$ cat config.mk
export PLATFORM = ihp-sg13g2
export DESIGN_NAME = spu_window_stats
export DESIGN_NICKNAME = d
export VERILOG_FILES = /design/src/rtl/spu_pkg.sv /design/src/rtl/spu_minmax_acc.sv /design/src/rtl/spu_window_stats.sv
export SDC_FILE = /design/constraint.sdc
export NUM_CORES = 1
export LEC_CHECK = 0
export BUFFER_PORTS_ARGS = -buffer_cell sg13g2_buf_4
export CELL_PAD_IN_SITES_DETAIL_PLACEMENT = 1
export CELL_PAD_IN_SITES_GLOBAL_PLACEMENT = 2
export CORE_ASPECT_RATIO = 0.5
export CORE_MARGIN = 24
export CORE_UTILIZATION = 40
export CTS_CLUSTER_DIAMETER = 50
export CTS_CLUSTER_SIZE = 4
export DETAILED_ROUTE_END_ITERATION = 10
export GPL_TIMING_DRIVEN = 0
export HOLD_SLACK_MARGIN = 0.12
export MAX_ROUTING_LAYER = Metal4
export PLACE_DENSITY = 0.91
export SETUP_SLACK_MARGIN = 0.15
export SYNTH_ARGS = -nofsm -noshare
export SYNTH_HDL_FRONTEND = slang
export SYNTH_SLANG_ARGS = --single-unit
$ cat constraint.sdc
create_clock -name clk -period 3.8 [get_ports clk]
set_input_delay 0.76 -clock clk [delete_from_list [all_inputs] [get_ports clk]]
set_output_delay 0.76 -clock clk [all_outputs]
set_load 0.1 [all_outputs]
$ cat src/rtl/spu_pkg.sv
// Shared constants for the spatial processing unit.
// Adder and statistics stages agree on sample width here.
package spu_pkg;
  localparam int SPU_DATA_W       = 8;
  localparam int SPU_WIN_LOG2_DEF = 2;
endpackage

$ cat src/rtl/spu_minmax_acc.sv
// Window accumulator: sample count, running sum, min and max.
// Exposes values that include the current sample and the closing flag.
module spu_minmax_acc
  import spu_pkg::*;
#(
  parameter int DATA_W   = SPU_DATA_W,
  parameter int WIN_LOG2 = SPU_WIN_LOG2_DEF,
  parameter int ACC_W    = DATA_W + WIN_LOG2
) (
  input  logic              clk,
  input  logic              reset,
  input  logic              clear,
  input  logic              accept,
  input  logic [DATA_W-1:0] in_data,
  output logic              closing,
  output logic [ACC_W-1:0]  nxt_sum,
  output logic [DATA_W-1:0] nxt_min,
  output logic [DATA_W-1:0] nxt_max
);

  logic [WIN_LOG2-1:0] count;
  logic [ACC_W-1:0]    acc_sum;
  logic [DATA_W-1:0]   acc_min;
  logic [DATA_W-1:0]   acc_max;
  logic                first;
  logic [ACC_W-1:0]    ext;

  assign first   = (count == '0);
  assign closing = &count;
  assign ext     = ACC_W'(in_data);

  always_comb begin
    nxt_sum = acc_sum + ext;
    nxt_min = acc_min;
    nxt_max = acc_max;
    if (first) begin
      nxt_sum = ext;
      nxt_min = in_data;
      nxt_max = in_data;
    end else begin
      if (in_data < acc_min) nxt_min = in_data;
      if (in_data > acc_max) nxt_max = in_data;
    end
  end

  // count wraps naturally since the window is a power of two
  always_ff @(posedge clk or posedge reset) begin
    if (reset) begin
      count   <= '0;
      acc_sum <= '0;
      acc_min <= '0;
      acc_max <= '0;
    end else if (clear) begin
      count <= '0;
    end else if (accept) begin
      count <= count + 1'b1;
      if (closing) begin
        acc_sum <= '0;
        acc_min <= '0;
        acc_max <= '0;
      end else begin
        acc_sum <= nxt_sum;
        acc_min <= nxt_min;
        acc_max <= nxt_max;
      end
    end
  end

endmodule

$ cat src/rtl/spu_window_stats.sv
// Windowed sum/min/max/mean over the adder-stage sample stream.
// Single-entry output register; input stalls only at window close.
module spu_window_stats
  import spu_pkg::*;
#(
  parameter int DATA_W   = SPU_DATA_W,
  parameter int WIN_LOG2 = SPU_WIN_LOG2_DEF,
  parameter int ACC_W    = DATA_W + WIN_LOG2
) (
  input  logic              clk,
  input  logic              reset,
  input  logic              in_valid,
  output logic              in_ready,
  input  logic [DATA_W-1:0] in_data,
  input  logic              clear,
  output logic              out_valid,
  input  logic              out_ready,
  output logic [ACC_W-1:0]  out_sum,
  output logic [DATA_W-1:0] out_min,
  output logic [DATA_W-1:0] out_max,
  output logic [DATA_W-1:0] out_mean
);

  logic              closing;
  logic              accept;
  logic              close_acc;
  logic [ACC_W-1:0]  nxt_sum;
  logic [DATA_W-1:0] nxt_min;
  logic [DATA_W-1:0] nxt_max;

  // out_ready reaches in_ready combinationally so a drain frees the slot
  assign in_ready  = !clear
                  && (!closing || !out_valid || out_ready);
  assign accept    = in_valid && in_ready;
  assign close_acc = accept && closing;

  spu_minmax_acc #(
    .DATA_W   (DATA_W),
    .WIN_LOG2 (WIN_LOG2),
    .ACC_W    (ACC_W)
  ) u_acc (
    .clk     (clk),
    .reset   (reset),
    .clear   (clear),
    .accept  (accept),
    .in_data (in_data),
    .closing (closing),
    .nxt_sum (nxt_sum),
    .nxt_min (nxt_min),
    .nxt_max (nxt_max)
  );

  always_ff @(posedge clk or posedge reset) begin
    if (reset) begin
      out_valid <= 1'b0;
      out_sum   <= '0;
      out_min   <= '0;
      out_max   <= '0;
      out_mean  <= '0;
    end else if (close_acc) begin
      out_valid <= 1'b1;
      out_sum   <= nxt_sum;
      out_min   <= nxt_min;
      out_max   <= nxt_max;
      out_mean  <= DATA_W'(nxt_sum >> WIN_LOG2);
    end else if (out_ready) begin
      out_valid <= 1'b0;
    end
  end

endmodule

$ cat ihp-sg13g2_excerpts/config.mk
# Excerpt of ihp-sg13g2/config.mk
# The design's config.mk overrides what is set with ?=.
export DONT_USE_CELLS += \
sg13g2_lgcp_1 \
sg13g2_sighold \
sg13g2_slgcp_1 \
sg13g2_dfrbp_2
export MIN_ROUTING_LAYER    ?= Metal2
export MAX_ROUTING_LAYER    ?= Metal5
$ cat ihp-sg13g2_excerpts/tech.lef
# Excerpt of ihp-sg13g2/lef/sg13g2_tech.lef
LAYER Metal1
  TYPE ROUTING ;
  DIRECTION HORIZONTAL ;
  PITCH 0.42 ;
  WIDTH 0.16 ;
END Metal1
LAYER Metal2
  TYPE ROUTING ;
  DIRECTION VERTICAL ;
  PITCH 0.48 ;
  WIDTH 0.20 ;
END Metal2
LAYER Metal3
  TYPE ROUTING ;
  DIRECTION HORIZONTAL ;
  PITCH 0.42 ;
  WIDTH 0.20 ;
END Metal3
LAYER Metal4
  TYPE ROUTING ;
  DIRECTION VERTICAL ;
  PITCH 0.48 ;
  WIDTH 0.20 ;
END Metal4
LAYER Metal5
  TYPE ROUTING ;
  DIRECTION HORIZONTAL ;
  PITCH 0.42 ;
  WIDTH 0.20 ;
END Metal5
# Excerpt of ihp-sg13g2/lef/sg13g2_stdcell.lef
SITE CoreSite
  CLASS CORE ;
  SIZE 0.48 BY 3.78 ;
END CoreSite
$ cat ihp-sg13g2_excerpts/setRC.tcl
# Excerpt of ihp-sg13g2/setRC.tcl
# kohm/um and pF/um, for estimates until the routed wires are extracted.
set_layer_rc -layer Metal2 -resistance 2.53519E-03 -capacitance 1.69121E-04
set_layer_rc -layer Metal3 -resistance 1.54329E-03 -capacitance 1.82832E-04
set_layer_rc -layer Metal4 -resistance 6.31424E-04 -capacitance 1.66454E-04
set_layer_rc -layer Metal5 -resistance 6.84051E-04 -capacitance 8.57431E-05
set_wire_rc -signal -resistance 2.07259E-03 -capacitance 1.73072E-04
set_wire_rc -clock -resistance 2.48603E-03 -capacitance 1.44812E-04
$ cat ihp-sg13g2_excerpts/cells.lib
/* Parts of the Liberty data used for synthesis and timing (excerpt, values as in the source).
   Cells: for some kinds of gate, the type with the most instances after synthesis. Some cells of
   the worst setup path after synthesis are included. Delay tables are given for some arcs of that
   path, cut to the rows and columns near its slews and loads. Where several tables fit an arc's
   edges, the slowest sets its delay; tables that set no delay on this path are left out. Further
   tables are examples, with their first few index points only. Everything else is left out. */
/* ihp-sg13g2/lib/sg13g2_stdcell_typ_1p20V_25C.lib */
library (sg13g2_stdcell_typ_1p20V_25C) {
  delay_model : table_lookup;
  capacitive_load_unit (1,pf);
  leakage_power_unit : "1pW";
  time_unit : "1ns";
  voltage_unit : "1V";
  nom_temperature : 25;
  nom_voltage : 1.2;
  operating_conditions (sg13g2_stdcell_typ_1p20V_25C) {
    process : 1;
    temperature : 25;
    voltage : 1.2;
  }
  lu_table_template (TIMING_DELAY_7x7ds1) {
    variable_1 : input_net_transition;
    variable_2 : total_output_net_capacitance;
  }
  power_lut_template (passive_POWER_7x1ds1) {
    variable_1 : input_transition_time;
  }
  cell (sg13g2_and2_1) {
    area : 9.072;
    pin (X) {
      direction : "output";
      function : "(A*B)";
      timing () {
        related_pin : "B";
        timing_sense : positive_unate;
        timing_type : combinational;
        cell_rise (TIMING_DELAY_7x7ds1) {
          index_1 ("0.6408, 1.263");
          index_2 ("0.001, 0.0234");
          values ( \
            "0.194895, 0.275986", \
            "0.249501, 0.343695" \
          );
        }
      }
    }
    pin (A) {
      direction : "input";
      capacitance : 0.00254256;
    }
    pin (B) {
      direction : "input";
      capacitance : 0.00253612;
    }
  }
  cell (sg13g2_buf_1) {
    area : 7.2576;
    cell_leakage_power : 110.317;
    pin (X) {
      direction : "output";
      function : "A";
      timing () {
        related_pin : "A";
        timing_sense : positive_unate;
        timing_type : combinational;
        cell_fall (TIMING_DELAY_7x7ds1) {
          index_1 ("0.0186, 0.0966");
          index_2 ("0.001, 0.0234, 0.039");
          values ( \
            "0.0526983, 0.107891, 0.142774", \
            "0.0854813, 0.142136, 0.177085" \
          );
        }
      }
    }
    pin (A) {
      direction : "input";
      capacitance : 0.00226339;
    }
  }
  cell (sg13g2_dfrbpq_1) {
    area : 48.9888;
    cell_leakage_power : 510.516;
    pin (Q) {
      direction : "output";
      function : "IQ";
    }
    pin (CLK) {
      direction : "input";
      capacitance : 0.00276968;
      internal_power () {
        rise_power (passive_POWER_7x1ds1) {
          index_1 ("0.0186, 0.0966, 0.174");
          values ( \
            "0.0110468, 0.0106605, 0.0106869" \
          );
        }
      }
    }
    pin (D) {
      direction : "input";
      capacitance : 0.00141962;
    }
    pin (RESET_B) {
      direction : "input";
      capacitance : 0.00508666;
    }
    ff (IQ,IQN) {
      clear : "RESET_B'";
      clocked_on : "CLK";
      next_state : "D";
    }
  }
  cell (sg13g2_nand2_1) {
    area : 7.2576;
    cell_leakage_power : 81.2456;
    pin (Y) {
      direction : "output";
      function : "!(A*B)";
      timing () {
        related_pin : "B";
        timing_sense : negative_unate;
        timing_type : combinational;
        cell_rise (TIMING_DELAY_7x7ds1) {
          index_1 ("0.0186, 0.0966");
          index_2 ("0.001, 0.0234");
          values ( \
            "0.0264791, 0.090237", \
            "0.0522366, 0.133473" \
          );
        }
      }
    }
    pin (A) {
      direction : "input";
      capacitance : 0.00288593;
    }
    pin (B) {
      direction : "input";
      capacitance : 0.00297812;
    }
  }
  cell (sg13g2_o21ai_1) {
    area : 9.072;
    cell_leakage_power : 126.64;
    pin (Y) {
      direction : "output";
      function : "!((A1+A2)*B1)";
      timing () {
        related_pin : "B1";
        timing_sense : negative_unate;
        timing_type : combinational;
        when : "(!A1 * A2)";
        cell_fall (TIMING_DELAY_7x7ds1) {
          index_1 ("0.0186, 0.0966");
          index_2 ("0.001, 0.0234, 0.039");
          values ( \
            "0.0305325, 0.125421, 0.189685", \
            "0.0513187, 0.164905, 0.230136" \
          );
        }
      }
    }
    pin (A1) {
      direction : "input";
      capacitance : 0.00337155;
    }
    pin (A2) {
      direction : "input";
      capacitance : 0.0033406;
    }
    pin (B1) {
      direction : "input";
      capacitance : 0.00320963;
    }
  }
}
# Cells and area after synthesis, for the excerpt's cell types
synth_cell_usage:
  columns: ["cell_type", "count", "area_um2"]
  rows:
  - ["o21ai_1", 63, 571.5]
  - ["dfrbpq_1", 55, 2694.4]
  - ["nand2_1", 48, 348.4]
  - ["buf_1", 30, 217.7]
  - ["and2_1", 12, 108.9]
  - ["other types (25)", 226, 2469.1]
  - ["all cells", 434, 6410.0]

# Worst setup path after synthesis, arc by arc
# Ideal clock, no wire load.
synth_path_start:
  path_type: "input -> register"
  input_arrival_ns: 0.7600
synth_path_arcs:
  columns: ["cell_type", "pins", "edges", "input_slew_ns", "fanout", "output_load_pF", "arc_delay_ns"]
  rows:
  - ["nor2b_1", "A to Y", "rise to fall", 0.0000, 2, 0.0060, 0.0271]
  - ["a21oi_1", "A2 to Y", "fall to rise", 0.0411, 3, 0.1057, 0.6722]
  - ["and2_1", "B to X", "rise to rise", 0.8826, 2, 0.0058, 0.2346]
  - ["buf_2", "A to X", "rise to rise", 0.0576, 10, 0.0305, 0.1203]
  - ["nand4_1", "A to Y", "rise to fall", 0.0731, 1, 0.0022, 0.0856]
  - ["buf_1", "A to X", "fall to fall", 0.0716, 7, 0.0200, 0.1227]
  - ["nand2_1", "B to Y", "fall to rise", 0.0705, 1, 0.0033, 0.0514]
  - ["o21ai_1", "B1 to Y", "rise to fall", 0.0373, 1, 0.0014, 0.0374]
synth_path_end:
  arrival_ns: 2.1112
  required_time_ns: 3.6765
  setup_slack_ns: 1.5653

==> run metrics <==
Area Growth Syn to Fin 16.9%; Tcrit/Tclk final 61.0%; Setup Total Neg Slack 0 ns; post-CTS sizing 0; gp weighted congestion around 0.58; 1st-iter DRT viols 111; global route total overflow 0; Detailed Route WL 15.3 mm; maximum VDD drop 4.97 mV; # Post-CTS Setup Buffers 0; Yosys cell types 30; Clk Latency, worst-skew pair between 0.15 and 0.2 ns; Rows 23; Initial Utilization 41.3%; vias in the first global route 3593; Slew HR 84.8%; worst-margin pin slew about 0.38 ns; slowest cell on the critical path mux2_1; Setup CP Type in -> reg; clock slew at reported path FFs 0.03 ns; Slew Viols, Final 0; CTS tree done; outcome finished clean; grt Metal3 use 12.2%; Power Dens Cells 293 mW/mm^2; final setup skew ~0.0059 ns; max-cap viol count 0; WL per Instance 29.5 um; worst-case reg-to-reg path depth 10; count leader, synth o21ai_1; Startpoint Class primary input; mux share of post-synthesis cell area 7.08%; height of the chip 138 um; number of synthesized register bits 55; post-synthesis cell type with the largest combined area dfrbpq_1; via/cell ratio about 6.3; Critical Path AT 2.37 ns; Antenna Violating Nets Remaining 0; initial antenna violation count 0; Hold Buf Count CTS 0; Leak Pwr 503 nW; grt Metal2 use 14.7%; Die W roughly 230 um; post-synthesis compound-gate area fraction 16.7%; Top Usage Layer GRT Metal2; GRT Util Overall a little under a tenth; Setup Viol. Count Final 0; port bufs 44; CP Capture Type flip-flop; slowest stage delay, CP 0.22 ns; largest net degree at the start of global routing 9; syn nets 447; Final Hold Fails 0; Max Clk Rate 0.432 GHz; number of max-fanout violations in the final report 0; die area 0.0312 sq mm; detailed placer's ending HPWL roughly 12 mm; simple-gate portion of the synthesized area 21.9%; post-synthesis xor/xnor area fraction under 10%; Crit Path Max Fanout 8; commonest cells in the synthesized netlist o21ai_1 (63), dfrbpq_1 (55), nand2_1 (48); hold path cells 2; fin crit period 2.32 ns; Post-Syn Instances 434; Ant. Diodes 0; RSZ-0062 raised after global routing no; Synth warnings 1; Yosys top cell area share 42.0%; Most used DFF post-synth dfrbpq_1; Metal4 Use GR 0%; Synth Cell Area 0.00641 sq mm; first-pass GRT wire length 24.2 mm; fin nets 533; largest family of logic cells by synthesized area simple AND/OR/NAND/NOR gates; largest cells by area after synthesis dfrbpq_1 (42%), o21ai_1 (8.9%), mux2_1 (7.1%), nand2_1 (5.4%), buf_1 (3.4%); Clock Sinks 55; io pins 49; Avg Cell Area, Syn around 15 sq um; detailed-route via count 3275; Seq/Total Area, Yosys 42.0%; Root Buffer buf_8; Hold Path Class reg -> reg; CTS buffer count 9; Bufs on Longest Clock Path 2; core area 0.0155 sq mm; DRC 0; htree depth 3; Tap Cells 0; final core occ 48.3%; cells along the critical path buf_4 > buf_2 > buf_1 > nand2b_1 > nand3_1 > o21ai_1 > o21ai_1 > nand2_1 > buf_4 > buf_1 > mux2_1 > a21oi_1; DRT Pass-1 Iters 4; CP required just under 4 ns; share of post-route cells with drive strength above 1 between 10 and 15%
==> worst max-delay path, delay by kind of cell <==
family	cells	cell delay [ns]
buffers and inverters	5	0.71
AND/OR/NAND/NOR	3	0.36
AO/OA/AOI/OAI	3	0.31
multiplexers	1	0.22
==> cell usage in the layout (no fill, tap or decap), drive strengths merged, types with 12 or more instances in the layout <==
cell type	netlist	layout
a21oi	25	25
and2	12	12
buf	48	132
dfrbpq	55	55
inv	20	21
mux2	25	25
nand2	48	48
nand2b	18	18
nand3	12	12
nor2	28	28
nor3	12	12
o21ai	63	63
xnor2	15	15
==> where the power goes <==
| group | switching [mW] | internal [mW] |
|---|---|---|
| Sequential | 0.0525 | 0.956 |
| Combinational | 0.589 | 0.276 |
| Clock | 0.148 | 0.175 |
| Total | 0.790 | 1.41 |
==> final timing paths <==
kind | endpoint | start | slack, ns
max | out_min[4] | in_data[2] | 1.48
min | out_sum[1] | out_sum[1] | 0.29
max reg2reg | out_min[4] | u_acc.count[0] | 2.03
min reg2reg | out_sum[1] | out_sum[1] | 0.29
max in group asynchronous | out_sum[2] | reset | 2.28
min in group asynchronous | u_acc.acc_min[4] | reset | 1.17
==> cells by family (layout without fill, tap and decap cells) <==
| family | Yosys count | in the layout |
|---|---|---|
| simple gates | 162 | 162 |
| buf+inv | 68 | 153 |
| compound gates | 108 | 108 |
| xor+xnor | 16 | 16 |
| flops | 55 | 55 |
| mux | 25 | 25 |
==> sequential cells by signal, summed over array words and instances, names as in the netlist <==
name	cells
u_acc.acc_max	8
out_valid	1
out_max	8
u_acc.count	2
out_sum	10
u_acc.acc_min	8
out_min	8
u_acc.acc_sum	10
==> through the flow <==
step	power [mW]	instances	hold slack, ns	setup WS (ns)	cell area (sq um)
after floorplan	1.65	434	0.270	1.57	6410
after global placement	1.86	478	0.277	1.35	7050
after detailed placement	1.89	509	0.284	1.28	7270
after CTS	2.21	519	0.298	1.47	7490
after global routing	2.30	519	0.312	1.35	7490
final	2.20	519	0.294	1.48	7490
==> layout make-up <==
cell class / count / area (sq um)
clock inverters: 1 / 5.44
multi-input cells: 311 / 3160
clock buffers: 9 / 212
plain buffers: 48 / 446
flip-flops and latches: 55 / 2690
fillers: 1079 / 8030
inverters: 20 / 109
repair buffers: 75 / 864
==> layer usage <==
metal | routed length (um) | part of all wire (%)
Metal5 | 0 | 0
Metal4 | 184 | 1.2
Metal3 | 7730 | 50
Metal2 | 7400 | 48
Power figures use the tool's default switching activity.
